File: src/rtl/dtcm_arbt_pkg.sv
// dtcm_arbt_pkg: shared widths, defaults and source IDs for the DTCM port arbiter
package dtcm_arbt_pkg;
    localparam int XLEN = 32;
    localparam int DTCM_ADDR_WIDTH = 16;
    localparam int DTCM_ARBT_OUTS_DEPTH = 2;
    typedef enum logic {DTCM_SRC_LSU = 1'b0, DTCM_SRC_EXT = 1'b1} dtcm_src_e;
endpackage

File: src/rtl/dtcm_src_fifo.sv
// dtcm_src_fifo: 1-bit-wide sync FIFO of command source IDs, with full/empty
module dtcm_src_fifo #(
    parameter int DEPTH = 2
) (
    input  logic clk,
    input  logic rst_n,
    input  logic push,
    input  logic pop,
    input  logic din,
    output logic dout,
    output logic full,
    output logic empty
);
    localparam int PW = DEPTH > 1 ? $clog2(DEPTH) : 1;
    localparam int CW = $clog2(DEPTH + 1);
    logic [DEPTH-1:0] mem;
    logic [PW-1:0] wr_ptr, rd_ptr;
    logic [CW-1:0] cnt;
    logic do_push, do_pop;
    function automatic logic [PW-1:0] inc(input logic [PW-1:0] p);
        return p == PW'(DEPTH - 1) ? '0 : p + 1'b1;
    endfunction
    assign full = cnt == CW'(DEPTH);
    assign empty = cnt == '0;
    assign do_push = push & ~full;
    assign do_pop = pop & ~empty;
    assign dout = mem[rd_ptr];
    always_ff @(posedge clk or negedge rst_n) begin
        if (!rst_n) begin
            mem <= '0;
            wr_ptr <= '0;
            rd_ptr <= '0;
            cnt <= '0;
        end else begin
            if (do_push) begin
                mem[wr_ptr] <= din;
                wr_ptr <= inc(wr_ptr);
            end
            if (do_pop) rd_ptr <= inc(rd_ptr);
            cnt <= cnt + CW'(do_push) - CW'(do_pop);
        end
    end
endmodule

File: src/rtl/dtcm_arbt.sv
// dtcm_arbt: round-robin LSU/external arbiter for the DTCM port, in-order response routing
module dtcm_arbt
    import dtcm_arbt_pkg::*;
#(
    parameter int OUTS_DEPTH = DTCM_ARBT_OUTS_DEPTH
) (
    input  logic                       clk,
    input  logic                       rst_n,
    input  logic                       lsu_cmd_valid,
    output logic                       lsu_cmd_ready,
    input  logic                       lsu_cmd_read,
    input  logic [DTCM_ADDR_WIDTH-1:0] lsu_cmd_addr,
    input  logic [XLEN-1:0]            lsu_cmd_wdata,
    input  logic [XLEN/8-1:0]          lsu_cmd_wmask,
    output logic                       lsu_rsp_valid,
    input  logic                       lsu_rsp_ready,
    output logic [XLEN-1:0]            lsu_rsp_rdata,
    input  logic                       ext_cmd_valid,
    output logic                       ext_cmd_ready,
    input  logic                       ext_cmd_read,
    input  logic [DTCM_ADDR_WIDTH-1:0] ext_cmd_addr,
    input  logic [XLEN-1:0]            ext_cmd_wdata,
    input  logic [XLEN/8-1:0]          ext_cmd_wmask,
    output logic                       ext_rsp_valid,
    input  logic                       ext_rsp_ready,
    output logic [XLEN-1:0]            ext_rsp_rdata,
    output logic                       dtcm_cmd_valid,
    input  logic                       dtcm_cmd_ready,
    output logic                       dtcm_cmd_read,
    output logic [DTCM_ADDR_WIDTH-1:0] dtcm_cmd_addr,
    output logic [XLEN-1:0]            dtcm_cmd_wdata,
    output logic [XLEN/8-1:0]          dtcm_cmd_wmask,
    input  logic                       dtcm_rsp_valid,
    output logic                       dtcm_rsp_ready,
    input  logic [XLEN-1:0]            dtcm_rsp_rdata
);
    dtcm_src_e last_grant, lock_src, gnt;
    logic lock_vld, gnt_ext, fifo_full, fifo_empty, head, sel_rsp_ready;
    always_comb begin
        gnt = lock_vld ? lock_src
            : (lsu_cmd_valid & ext_cmd_valid) ? dtcm_src_e'(~last_grant)
            : ext_cmd_valid ? DTCM_SRC_EXT : DTCM_SRC_LSU;
    end
    assign gnt_ext = gnt == DTCM_SRC_EXT;
    // Valid never looks at dtcm_cmd_ready, so no combinational loop through the controller.
    assign dtcm_cmd_valid = (gnt_ext ? ext_cmd_valid : lsu_cmd_valid) & ~fifo_full;
    assign dtcm_cmd_read  = gnt_ext ? ext_cmd_read  : lsu_cmd_read;
    assign dtcm_cmd_addr  = gnt_ext ? ext_cmd_addr  : lsu_cmd_addr;
    assign dtcm_cmd_wdata = gnt_ext ? ext_cmd_wdata : lsu_cmd_wdata;
    assign dtcm_cmd_wmask = gnt_ext ? ext_cmd_wmask : lsu_cmd_wmask;
    assign lsu_cmd_ready  = ~gnt_ext & dtcm_cmd_ready & ~fifo_full;
    assign ext_cmd_ready  = gnt_ext & dtcm_cmd_ready & ~fifo_full;
    assign sel_rsp_ready  = head ? ext_rsp_ready : lsu_rsp_ready;
    assign dtcm_rsp_ready = ~fifo_empty & sel_rsp_ready;
    assign lsu_rsp_valid  = dtcm_rsp_valid & ~fifo_empty & ~head;
    assign ext_rsp_valid  = dtcm_rsp_valid & ~fifo_empty & head;
    assign lsu_rsp_rdata  = dtcm_rsp_rdata;
    assign ext_rsp_rdata  = dtcm_rsp_rdata;
    always_ff @(posedge clk or negedge rst_n) begin
        if (!rst_n) begin
            last_grant <= DTCM_SRC_EXT;
            lock_vld <= 1'b0;
            lock_src <= DTCM_SRC_LSU;
        end else if (dtcm_cmd_valid & dtcm_cmd_ready) begin
            last_grant <= gnt;
            lock_vld <= 1'b0;
        end else if (dtcm_cmd_valid) begin
            lock_vld <= 1'b1;
            lock_src <= gnt;
        end
    end
    dtcm_src_fifo #(.DEPTH(OUTS_DEPTH)) u_src_fifo (
        .clk   (clk),
        .rst_n (rst_n),
        .push  (dtcm_cmd_valid & dtcm_cmd_ready),
        .pop   (dtcm_rsp_valid & dtcm_rsp_ready),
        .din   (gnt),
        .dout  (head),
        .full  (fifo_full),
        .empty (fifo_empty)
    );
endmodule

File: config.mk
export PLATFORM = ihp-sg13g2
export DESIGN_NAME = dtcm_arbt
export DESIGN_NICKNAME = d
export VERILOG_FILES = /design/src/rtl/dtcm_arbt_pkg.sv /design/src/rtl/dtcm_src_fifo.sv /design/src/rtl/dtcm_arbt.sv
export SDC_FILE = /design/constraint.sdc
export NUM_CORES = 1
export LEC_CHECK = 0
export BUFFER_PORTS_ARGS = -buffer_cell sg13g2_buf_2
export CAP_MARGIN = 20
export CORE_ASPECT_RATIO = 0.5
export CORE_UTILIZATION = 31
export DETAILED_ROUTE_END_ITERATION = 10
export GPL_TIMING_DRIVEN = 1
export PLACE_DENSITY = 0.8
export RECOVER_POWER = 25
export SYNTH_ARGS = -nofsm -noshare
export SYNTH_HDL_FRONTEND = slang
export SYNTH_HIERARCHICAL = 1
export SYNTH_SLANG_ARGS = --single-unit
File: constraint.sdc
create_clock -name clk -period 1.4 [get_ports clk]
set_input_delay 0.28 -clock clk [delete_from_list [all_inputs] [get_ports clk]]
set_output_delay 0.28 -clock clk [all_outputs]
set_load 0.02 [all_outputs]
Word-level counts from Yosys, hierarchy flattened
Index checks and enable logic that the tools add are counted.

Bits in registers: 9. Output and inout bits: 123. Logic and storage cells: 57.

Add/sub/neg operators: 4. $lt $le $gt $ge: 3. Eq/ne operators: 1. Muxes and demuxes: 18. Bitwise operators: 20. Reductions and logical operators: 4.

Operator list (count): 32-bit 2-to-1 mux (1); 16-bit 2-to-1 mux (1); 1-bit bitwise AND (14); 1-bit 2-to-1 mux (13); 1-bit NOT (6); 1-bit by 2-bit < comparator with 1-bit output, second input constant (2); 4-bit 2-to-1 mux (1); 1-bit adder, second input constant (2); 2-bit by 1-bit adder with 2-bit output (1); 2-bit bitwise mux (1); 2-bit == test, second input constant (1); 2-bit zero test (1); 2-bit AND reduction (1); 2-bit nonzero test (1); 2-bit by 1-bit subtractor with 2-bit output (1); 1-bit demux with 1-bit select (1); 1-bit >= comparator, second input constant (1); 1-bit logical AND (1).

Longest topological paths before layout
Gate-level depths: netlist of run 1.

Depth after elaboration: 9. Depth in mapped cells: 7. Gate-level depth less buffers: 7.

Modules after synthesis
Netlist of run 1, hierarchy kept.

Modules (own cells, without submodules): dtcm_arbt (instances 1, cells an instance 161, area an instance 2006.7 um^2, sequential area each 147.0 um^2); dtcm_src_fifo (instances 1, cells an instance 29, area an instance 544.3 um^2, sequential area each 293.9 um^2).

Least setup slack after synthesis of run 1
No wires, ideal clock.

Kind: input to output. Start point: input port lsu_cmd_valid. End point: output port dtcm_cmd_addr[12]. Arrival: 914 ps. Data required time: 1120 ps. Slack: 206 ps. Stages: 5. Cell sequence: nor2b_1 > o21ai_1 > buf_4 > buf_8 > mux2_1.

Cells in the longest elaborated chain, start to end: 4.

Ends and longest elaborated chain: start, declared (RTL line dtcm_arbt.sv:9) `input logic lsu_cmd_valid,`; 1-bit bitwise AND (RTL line dtcm_arbt.sv:41) `: (lsu_cmd_valid & ext_cmd_valid) ? dtcm_src_e'(~last_grant)`; 1-bit 2-to-1 mux (RTL line dtcm_arbt.sv:41); 1-bit 2-to-1 mux (RTL line dtcm_arbt.sv:40) `gnt = lock_vld ? lock_src`; 16-bit 2-to-1 mux (RTL line dtcm_arbt.sv:48) `assign dtcm_cmd_addr = gnt_ext ? ext_cmd_addr : lsu_cmd_addr;`; end, declared (RTL line dtcm_arbt.sv:30) `output logic [DTCM_ADDR_WIDTH-1:0] dtcm_cmd_addr,`.

Every way passes these cells.

Final worst setup path of run 1
Start point: register lock_vld. End point: output port dtcm_cmd_addr[3].

Cells in the longest elaborated chain, start to end: 2.

Ends and longest elaborated chain: start, declared (RTL line dtcm_arbt.sv:38) `logic lock_vld, gnt_ext, fifo_full, fifo_empty, head, sel_rsp_ready;`; start signal, assigned (RTL line dtcm_arbt.sv:62) `lock_vld <= 1'b0;`; start signal, assigned (RTL line dtcm_arbt.sv:66) `lock_vld <= 1'b0;`; start signal, assigned (RTL line dtcm_arbt.sv:68) `lock_vld <= 1'b1;`; 1-bit 2-to-1 mux (RTL line dtcm_arbt.sv:40); 16-bit 2-to-1 mux (RTL line dtcm_arbt.sv:48).

Every way passes these cells.

==> results.sh, run 1 <==
export IMPL_cts_tree="built"
export IMPL_worstPathMaxFanout=6
export IMPL_first_pass_iters=4
export IMPL_antenna_diode_count=0
export IMPL_routed_wl_per_cell_um=35.4
export IMPL_layout_worst_path_cycle_share_pct=101
export IMPL_maxSlewViolCount=0
export IMPL_cp_start_kind="flop"
export IMPL_grt_antenna_before_repair=0
export IMPL_chip_width_um=163
export IMPL_clock_fmax_mhz=709
export IMPL_globalRouteTotalUtil_pct=8.60
export IMPL_initial_utilization_pct=33.0
export IMPL_level_count_of_the_clock_h_tree=1
export IMPL_grt_start_max_net_pins=9
export IMPL_worst_hold_path_type="reg2reg"
export IMPL_fillers=429
export IMPL_worst_setup_path_type="reg2out"
export IMPL_slew_at_the_pin_with_the_worst_max_slew_slack_ns=0.180
export IMPL_report_final_setup_viol=17
export IMPL_layout_setup_ws_ns=-0.0103
export IMPL_cap_viol_max_count=0
export IMPL_smallest_hold_slack_ns=0.297
export IMPL_yosys_register_bits=9
export IMPL_root_buffer="buf_4"
export IMPL_insertion_delay_ns=0.17
export IMPL_final_period_minus_worst_setup_slack_ns=1.41
export IMPL_cts_buffers_inserted=3
export IMPL_synth_top_flop_cell="dfrbpq_1"
export IMPL_ys_seq_area_share_pct=17.3
export IMPL_core_region_area_mm2=0.00772
export IMPL_total_number_of_nets_in_the_final_design=467
export IMPL_totalPowerFinal_w=0.00389
export IMPL_critical_path_slowest_cell="dfrbpq_2"
export IMPL_buffer_ports_inserted=172
export IMPL_grt_overflow=0
export IMPL_cts_hold_buf=0
export IMPL_synth_nets=336
export IMPL_cts_num_sinks=9
export IMPL_dieHeight_um=99.1
export IMPL_final_hold_violation_count=0
export IMPL_synth_area_mm2=0.00255
export IMPL_postSynthCellCount=190
export IMPL_worstPathArrival_ns=1.13
export IMPL_critical_path_rt_ns=1.12
export IMPL_final_layout_size_suffix_gt1_share_pct=61.3
export IMPL_critPathCaptureType="primary output"
export IMPL_worst_setup_hold_path_clk_slew_ns=0.04
export IMPL_pwr_density_cell_mw_per_mm2=906
export IMPL_slew_headroom_pct=92.8
export IMPL_static_leakage_power_nw=261
export IMPL_die_area_mm2=0.0162
export IMPL_cp_cell_sequence="nand2b_1, o21ai_1, buf_2, buf_8, buf_8, mux2_1, buf_2"
export IMPL_place_congestion=0.466
export IMPL_floorplan_rows=16
export IMPL_drcViolationCount=0
export IMPL_wire_length_of_the_first_global_routing_pass_um=15200
export IMPL_metal3_length_um=3320
export IMPL_drt_iter0_drc=48
export IMPL_yosys_warnings=4
export IMPL_ports_placed_on_the_boundary=269
export IMPL_routed_via_density=5.66
export IMPL_skew_ns=0.000831
export IMPL_max_fanout_violation_count=0
export IMPL_critPathMaxStageDelay_ns=0.19
export IMPL_cts_root_to_sink_buffers=2
export IMPL_postSynthAreaPerCell_um2=13.4
export IMPL_vias=1811
export IMPL_violations="negative setup slack"
export IMPL_wirelength_um=11300
export IMPL_setup_total_negative_slack_ns=-0.0643
export IMPL_syn_to_final_growth_pct=68.1
export IMPL_tap_cell_count=0
export IMPL_metal4_wirelength_um=228
export IMPL_vias_in_the_first_global_route=1844
export IMPL_ant_nets=0
export IMPL_status="complete, but fails checks"
export IMPL_rsz0062_at_grt="yes"
export IMPL_place_detailed_hpwl_um=9690
export IMPL_detail_route_wirelength_metal2_um=7780
export IMPL_worst_ir_drop_vdd_uv=4890
export IMPL_post_synth_num_cell_types=21
## synth_stat cells, types with 4 or more instances
cell,n,area [um2]
buf_1,64,464
nand2_1,4,29.0
o21ai_1,5,45.4
nor3_1,4,36.3
nor2_1,5,36.3
dfrbpq_1,9,441
a21oi_1,7,63.5
nand2b_1,6,54.4
mux2_1,57,1030
buf_8,4,94.3
inv_1,5,27.2
nor2b_1,4,36.3
## layout by cell type (no fill, tap or decap)
cell type	synthesis	routed
nand3_1	3	3
buf_1	64	8
nand2b_2	1	1
dfrbpq_1	9	6
and2_1	3	3
nand2_1	4	4
inv_1	5	6
buf_8	4	24
nor2_2	0	1
buf_4	1	4
a221oi_1	2	2
nand3b_1	2	2
buf_16	0	4
mux2_1	57	57
a21oi_1	7	7
nand2b_1	6	6
and3_1	1	1
buf_2	1	159
nor2b_1	4	4
nor3_1	4	4
dfrbpq_2	0	3
xnor2_1	2	2
o21ai_1	5	5
nor2_1	5	4
## power breakdown
group / internal (W) / switching (W)
combinational: 0.00189 / 0.00124
sequential: 0.000531 / 0.0000823
clock: 0.0000809 / 0.0000688
## repair_timing
| action | in CTS | in global routing |
|---|---|---|
| pin swaps | 1 | 1 |
| setup endpoints to repair | 48 | 57 |
| setup buffers | 5 | 3 |
| resized for setup | 21 | 27 |
## metrics by stage
| step | setup slack (ns) | std cells | util, % | cell area, um2 |
|---|---|---|---|---|
| floorplan | 0.206 | 190 | - | 2550 |
| global placement | -0.0111 | 308 | 47.9 | 3700 |
| detailed placement | -0.0398 | 308 | 47.9 | 3700 |
| CTS | 0.0113 | 317 | 51.1 | 3940 |
| global route | -0.124 | 320 | 55.5 | 4290 |
| finish | -0.0103 | 320 | 55.5 | 4290 |
## worst paths after layout
path	from	endpoint	slack (ns)	cells after the start
max	lock_vld	dtcm_cmd_addr[3]	-0.01	7
min	u_src_fifo/wr_ptr	u_src_fifo/wr_ptr	0.30	1
max reg2reg	u_src_fifo/cnt[0]	u_src_fifo/mem[1]	0.16	7
min reg2reg	u_src_fifo/wr_ptr	u_src_fifo/wr_ptr	0.30	1
max in group asynchronous	rst_n	last_grant	0.80	2
min in group asynchronous	rst_n	u_src_fifo/mem[0]	0.35	1
## area by class of cell
cell class	instances	area [um2]	share of cell area (%)
clock inverters	1	5.44	0.127
repair buffers	196	2260	52.7
inverters	5	27.2	0.635
flip-flops and latches	9	446	10.4
clock buffers	3	43.5	1.02
multi-input cells	106	1500	35.1
## cell families (layout without fill, tap and decap cells)
logic type / after synthesis / count (layout) / share of synthesized area (%)
compound gates: 14 / 14 / 5.41
xor+xnor: 2 / 2 / 1.14
buf+inv: 75 / 205 / 23.9
flops: 9 / 9 / 17.3
mux: 57 / 57 / 40.5
simple gates: 33 / 33 / 11.7
## per-layer routing
| layer | global-route usage (%) | vias to the layer above |
|---|---|---|
| Metal5 | 0 | - |
| Metal4 | 0.297 | 2 |
| Metal3 | 10.2 | 72 |
| Metal2 | 26.3 | 885 |
| Metal1 | - | 852 |
## state kept, by name (all words and copies together), names as in the netlist
register	cells
lock_src	1
u_src_fifo/mem	2
u_src_fifo/rd_ptr	1
last_grant	1
lock_vld	1
u_src_fifo/cnt	2
u_src_fifo/wr_ptr	1
## worst max-delay path, delay by kind of cell (launching register included)
family | cells | cell delay (ns)
multiplexers | 1 | 0.16
AO/OA/AOI/OAI | 1 | 0.09
AND/OR/NAND/NOR | 1 | 0.08
flip-flops | 1 | 0.19
buffers and inverters | 4 | 0.43
Power figures use the tool's default switching activity.
==> run 2, diff against run 1 <==
--- a/config.mk
+++ b/config.mk
@@ -13,6 +13,7 @@
 export GPL_TIMING_DRIVEN = 1
 export PLACE_DENSITY = 0.8
 export RECOVER_POWER = 25
+export SLEW_MARGIN = 40
 export SYNTH_ARGS = -nofsm -noshare
 export SYNTH_HDL_FRONTEND = slang
 export SYNTH_HIERARCHICAL = 1
==> constraint.sdc (replaced) <==
create_clock -name clk -period 1.4 [get_ports clk]
set_input_delay 0.28 -clock clk [delete_from_list [all_inputs] [get_ports clk]]
set_output_delay 0.28 -clock clk [all_outputs]
set_load 0.01 [all_outputs]
==> run 2 against run 1 <==
Compared with the run above: the flow still finishes with violations (negative setup slack); combinational power down 22%; non-clock buffer count unchanged; largest cell class unchanged; clock power decreased by 7%; register-to-register slack lost 0.06 ns; critical path depth shrank 1; final cell count is the same; sequential power shrank 1%; largest power group unchanged; design area decreased by 7.7%.
==> results.sh, run 2 (synthesized netlist as in run 1, its figures left out) <==
export IMPL_status="complete, but fails checks"
export IMPL_violations="negative setup slack"
export IMPL_worst_setup_hold_path_clk_slew_ns=0.04
export IMPL_preCtsSetupSlack_ns=-0.0489
export IMPL_die_area_mm2=0.0162
export IMPL_psw_w=0.00107
export IMPL_place_detailed_hpwl_um=9690
export IMPL_total_number_of_nets_in_the_final_design=467
export IMPL_static_leakage_power_nw=270
export IMPL_totalPowerFinal_w=0.00317
export IMPL_cap_viol_max_count=0
export IMPL_insertion_delay_ns=0.17
export IMPL_place_congestion=0.466
export IMPL_regToRegSetupSlack_ns=0.10
export IMPL_layout_cells_most_common="buf_2"
export IMPL_dieHeight_um=99.1
export IMPL_internal_power_w=0.00210
export IMPL_worst_hold_path_type="reg2reg"
export IMPL_cts_tree="built"
export IMPL_initial_utilization_pct=33.0
export IMPL_final_hold_violation_count=0
export IMPL_power_switching_share_pct=33.8
export IMPL_grt_antenna_before_repair=0
export IMPL_share_seq_of_total_power_pct=19.1
export IMPL_worstPathArrival_ns=1.17
export IMPL_utilization_of_the_core_after_routing_pct=51.2
export IMPL_r2r_start="u_src_fifo/cnt[0]"
export IMPL_final_layout_size_suffix_gt1_share_pct=59.7
export IMPL_pwr_density_cell_mw_per_mm2=801
export IMPL_postPlaceCellArea_mm2=0.00367
export IMPL_globalRouteTotalUtil_pct=8.51
export IMPL_report_final_setup_viol=42
export IMPL_final_area_mm2=0.00396
export IMPL_rr_worst_depth=7
export IMPL_slew_headroom_pct=93.0
export IMPL_core_region_area_mm2=0.00772
export IMPL_tap_cell_count=0
export IMPL_fillers=461
export IMPL_cts_root_to_sink_buffers=2
export IMPL_metal4_wirelength_um=223
export IMPL_cp_startpoint="lock_vld"
export IMPL_routed_wl_per_cell_um=34.0
export IMPL_chip_width_um=163
export IMPL_routed_via_density=5.47
export IMPL_root_buffer="buf_4"
export IMPL_cts_buffers_inserted=3
export IMPL_buffer_ports_inserted=172
export IMPL_cts_num_sinks=9
export IMPL_layout_setup_ws_ns=-0.0478
export IMPL_power_combinational_fraction_pct=76.5
export IMPL_reg2reg_to="u_src_fifo/mem[0]"
export IMPL_ports_placed_on_the_boundary=269
export IMPL_worst_setup_path_type="reg2out"
export IMPL_ant_nets=0
export IMPL_worst_ir_drop_vdd_uv=5510
export IMPL_detail_route_wirelength_metal2_um=7380
export IMPL_final_period_minus_worst_setup_slack_ns=1.45
export IMPL_biggestRegsByFlops="u_src_fifo/cnt (2), u_src_fifo/mem (2)"
export IMPL_cp_start_kind="flop"
export IMPL_smallest_hold_slack_ns=0.293
export IMPL_clock_fmax_mhz=691
export IMPL_rsz0062_at_grt="yes"
export IMPL_layout_worst_path_cycle_share_pct=103
export IMPL_syn_to_final_growth_pct=55.1
export IMPL_vias=1749
export IMPL_first_pass_iters=4
export IMPL_wire_length_of_the_first_global_routing_pass_um=15000
export IMPL_worstPathMaxFanout=6
export IMPL_drt_iter0_drc=84
export IMPL_floorplan_rows=16
export IMPL_clock_power_share_pct=4.4
export IMPL_wirelength_um=10900
export IMPL_metal3_length_um=3280
export IMPL_level_count_of_the_clock_h_tree=1
export IMPL_critPathCaptureType="primary output"
export IMPL_critical_path_rt_ns=1.12
export IMPL_worstSetupEndpoint="dtcm_cmd_addr[5]"
export IMPL_max_fanout_violation_count=0
export IMPL_antenna_diode_count=0
export IMPL_grt_start_max_net_pins=9
export IMPL_grt_overflow=0
export IMPL_vias_in_the_first_global_route=1824
export IMPL_skew_ns=0.00466
export IMPL_layout_common_cells="buf_2, mux2_1, buf_1"
export IMPL_maxSlewViolCount=0
export IMPL_drcViolationCount=0
export IMPL_slew_at_the_pin_with_the_worst_max_slew_slack_ns=0.175
==> run 2: cell type report <==
type | instances | area, um2 | share of cell area [%]
clock buffers | 3 | 43.5 | 1.10
clock inverters | 1 | 5.44 | 0.138
inverters | 5 | 27.2 | 0.688
multi-input cells | 106 | 1500 | 37.9
flip-flops and latches | 9 | 443 | 11.2
repair buffers | 196 | 1940 | 49.0
==> run 2: critical path, cell delays in order, from the launching register on <==
cell and delay [ns]:
dfrbpq_2 0.19, nand2b_1 0.08, o21ai_1 0.17, buf_4 0.19, buf_2 0.12, mux2_1 0.16, buf_2 0.09
==> run 2: per-stage QoR <==
stage / setup TNS, ns / cells
after floorplan: 0 / 190
after global placement: -0.115 / 308
after detailed placement: -0.405 / 308
after CTS: -0.258 / 316
after global routing: -4.41 / 320
final: -1.02 / 320
==> run 2: layer usage <==
metal	GRT usage [%]	part of all wire, %
Metal2	26.1	68
Metal3	9.98	30
Metal4	0.297	2.0
Metal5	0	0
==> run 2: worst min path at each step <==
| stage | to | depth (start not counted) | slack, ns | startpoint |
|---|---|---|---|---|
| after global routing | u_src_fifo/wr_ptr | 1 | 0.32 | u_src_fifo/wr_ptr |
| after global placement | u_src_fifo/rd_ptr | 1 | 0.28 | u_src_fifo/rd_ptr |
| after detailed placement | u_src_fifo/wr_ptr | 1 | 0.29 | u_src_fifo/wr_ptr |
| after CTS | u_src_fifo/mem[0] | 1 | 0.30 | rst_n |
| final | u_src_fifo/wr_ptr | 1 | 0.29 | u_src_fifo/wr_ptr |
| after floorplan | u_src_fifo/rd_ptr | 1 | 0.27 | u_src_fifo/rd_ptr |
==> run 2: timing repair <==
| item | 4_1_cts | 5_1_grt |
|---|---|---|
| hold buffers | 0 | 0 |
| endpoints found under the setup margin | 42 | 58 |
| pin swaps | 1 | 1 |
| setup buffers | 4 | 4 |
| gates resized for setup | 15 | 7 |
==> run 2: power by group through the flow <==
stage	logic, W	clock network [W]	registers, W
finish	0.00242	0.000139	0.000605
global route	0.00256	0.000154	0.000617
CTS	0.00225	0.000140	0.000603
detailed placement	0.00202	0	0.000604
global placement	0.00196	0	0.000597
floorplan	0.00142	0	0.000586
==> run 3, diff against run 2 <==
--- a/config.mk
+++ b/config.mk
@@ -8,11 +8,13 @@
 export BUFFER_PORTS_ARGS = -buffer_cell sg13g2_buf_2
 export CAP_MARGIN = 20
 export CORE_ASPECT_RATIO = 0.5
+export CORE_MARGIN = 20
 export CORE_UTILIZATION = 31
 export DETAILED_ROUTE_END_ITERATION = 10
 export GPL_TIMING_DRIVEN = 1
 export PLACE_DENSITY = 0.8
 export RECOVER_POWER = 25
+export SETUP_SLACK_MARGIN = 0.2
 export SLEW_MARGIN = 40
 export SYNTH_ARGS = -nofsm -noshare
 export SYNTH_HDL_FRONTEND = slang
==> run 3 against run 2 <==
Compared with the run above: the flow still finishes with violations (negative setup slack); worst setup slack better by 0.022 ns; register-to-register slack better by 0.14 ns; non-clock buffer count up 7; clock-buffer cell count unchanged; largest cell class unchanged; sequential share of layout area down 0.27 points; critical path type unchanged; routed wire length up 0.83%.
==> results.sh, run 3 (synthesized netlist as in run 1, its figures left out) <==
export IMPL_status="complete, but fails checks"
export IMPL_violations="negative setup slack"
export IMPL_report_final_setup_viol=45
export IMPL_fillers=450
export IMPL_slew_at_the_pin_with_the_worst_max_slew_slack_ns=0.195
export IMPL_cap_viol_max_count=0
export IMPL_antenna_diode_count=0
export IMPL_worst_hold_path_type="reg2reg"
export IMPL_insertion_delay_ns=0.17
export IMPL_worstSetupPathDepth=6
export IMPL_wire_length_of_the_first_global_routing_pass_um=15400
export IMPL_worstHoldEndpoint="u_src_fifo/rd_ptr"
export IMPL_global_route_peak_usage_layer="Metal2"
export IMPL_grt_overflow=0
export IMPL_globalRoutemetal3Util_pct=9.38
export IMPL_ports_placed_on_the_boundary=269
export IMPL_regToRegSetupSlack_ns=0.24
export IMPL_rsz0062_at_grt="yes"
export IMPL_layout_worst_path_cycle_share_pct=102
export IMPL_place_detailed_hpwl_um=9780
export IMPL_cts_root_to_sink_buffers=2
export IMPL_worstPathArrival_ns=1.15
export IMPL_critPathCaptureType="primary output"
export IMPL_slew_headroom_pct=92.2
export IMPL_postPlaceCellArea_mm2=0.00373
export IMPL_chip_width_um=168
export IMPL_final_layout_size_suffix_gt1_share_pct=61.2
export IMPL_global_route_metal4_usage_pct=0.293
export IMPL_grtUsagemetal2_pct=24.9
export IMPL_routed_wl_per_cell_um=33.6
export IMPL_cp_start_kind="flop"
export IMPL_initial_utilization_pct=33.0
export IMPL_vias_in_the_first_global_route=1878
export IMPL_ant_nets=0
export IMPL_root_buffer="buf_4"
export IMPL_layout_setup_ws_ns=-0.0255
export IMPL_worstPathMaxFanout=5
export IMPL_rr_worst_depth=9
export IMPL_skew_ns=0.00535
export IMPL_globalRouteTotalUtil_pct=8.09
export IMPL_final_period_minus_worst_setup_slack_ns=1.43
export IMPL_buffer_ports_inserted=172
export IMPL_critical_path_slowest_cell="dfrbpq_2"
export IMPL_dieHeight_um=104
export IMPL_worst_path_buf_inv=3
export IMPL_critPathMaxStageDelay_ns=0.19
export IMPL_worst_ir_drop_vdd_uv=6930
export IMPL_clock_fmax_mhz=701
export IMPL_static_leakage_power_nw=266
export IMPL_first_pass_iters=4
export IMPL_final_hold_violation_count=0
export IMPL_layout_cells_most_common="buf_2"
export IMPL_critical_path_rt_ns=1.12
export IMPL_tap_cell_count=0
export IMPL_worst_setup_path_type="reg2out"
export IMPL_cp_cell_sequence="nand2b_1, o21ai_1, buf_4, buf_2, mux2_1, buf_2"
export IMPL_biggestRegsByFlops="u_src_fifo/cnt (2), u_src_fifo/mem (2)"
export IMPL_r2r_start="lock_vld"
export IMPL_timing_hold_worst_start="u_src_fifo/rd_ptr"
export IMPL_floorplan_rows=16
export IMPL_routed_via_density=5.43
export IMPL_cts_buffers_inserted=3
export IMPL_reg2reg_to="u_src_fifo/cnt[1]"
export IMPL_layout_common_cells="buf_2, mux2_1, buf_1"
export IMPL_dp_cells=310
export IMPL_cts_num_sinks=9
export IMPL_cts_tree="built"
export IMPL_max_fanout_violation_count=0
export IMPL_drt_iter0_drc=110
export IMPL_vias=1777
export IMPL_core_region_area_mm2=0.00772
export IMPL_final_area_mm2=0.00407
export IMPL_total_number_of_nets_in_the_final_design=474
export IMPL_level_count_of_the_clock_h_tree=1
export IMPL_critical_path_top_cell_by_count="buf_2"
export IMPL_drcViolationCount=0
export IMPL_worst_setup_hold_path_clk_slew_ns=0.04
export IMPL_die_area_mm2=0.0175
export IMPL_grt_start_max_net_pins=9
export IMPL_maxSlewViolCount=0
export IMPL_syn_to_final_growth_pct=59.6
export IMPL_stdcell_count=327
export IMPL_hold_path_cell_count=1
export IMPL_place_congestion=0.485
export IMPL_wirelength_um=11000
export IMPL_cell_family_contributing_the_most_delay_on_the_critical_path="buffers and inverters"
export IMPL_pwr_density_cell_mw_per_mm2=815
export IMPL_grt_antenna_before_repair=0
[run 3: cell type report]
type	instances	area (um2)	share of cell area [%]
repair buffers	203	2040	50.0
multi-input cells	106	1510	37.2
inverters	5	27.2	0.668
flip-flops and latches	9	445	10.9
clock buffers	3	43.5	1.07
clock inverters	1	5.44	0.134
[run 3: worst max-delay path by stage]
stage / from / endpoint / slack (ns)
final: lock_vld / dtcm_cmd_addr[12] / -0.03
after detailed placement: lsu_cmd_valid / dtcm_cmd_wdata[0] / -0.04
after global placement: lsu_cmd_valid / dtcm_cmd_addr[13] / -0.02
after floorplan: u_src_fifo/cnt[0] / u_src_fifo/mem[0] / 0.22
after CTS: lock_vld / dtcm_cmd_wdata[13] / -0.03
after global routing: lock_vld / dtcm_cmd_wdata[13] / -0.1
[run 3: metal layers]
metal   vias to the layer above  share of wire [%]  wire length [um]
Metal5                        -                  0                 0
Metal4                        0                1.5               168
Metal3                       53                 30              3270
Metal2                      860                 69              7540
Metal1                      864                  -                 -
[run 3: what timing repair did]
action / CTS / global route
hold buffers: 0 / 0
pin swaps: 2 / 1
endpoints found under the setup margin: 55 / 63
setup buffers: 6 / 7
resized for setup: 10 / 18
[run 3: where the power goes]
part / internal [W] / switching, W
logic: 0.00161 / 0.000974
registers: 0.000528 / 0.0000666
clock network: 0.0000806 / 0.0000583
[run 3: stage by stage]
step | setup WS (ns) | hold slack, ns | util, % | total power [W] | TNS (ns)
finish | -0.0255 | 0.300 | 52.7 | 0.00332 | -0.435
global placement | -0.0207 | 0.278 | 48.3 | 0.00266 | -0.148
detailed placement | -0.0395 | 0.290 | 48.3 | 0.00273 | -0.256
global route | -0.0996 | 0.308 | 52.7 | 0.00349 | -3.74
floorplan | 0.223 | 0.268 | - | 0.00201 | 0
CTS | -0.0307 | 0.291 | 50.6 | 0.00307 | -0.341
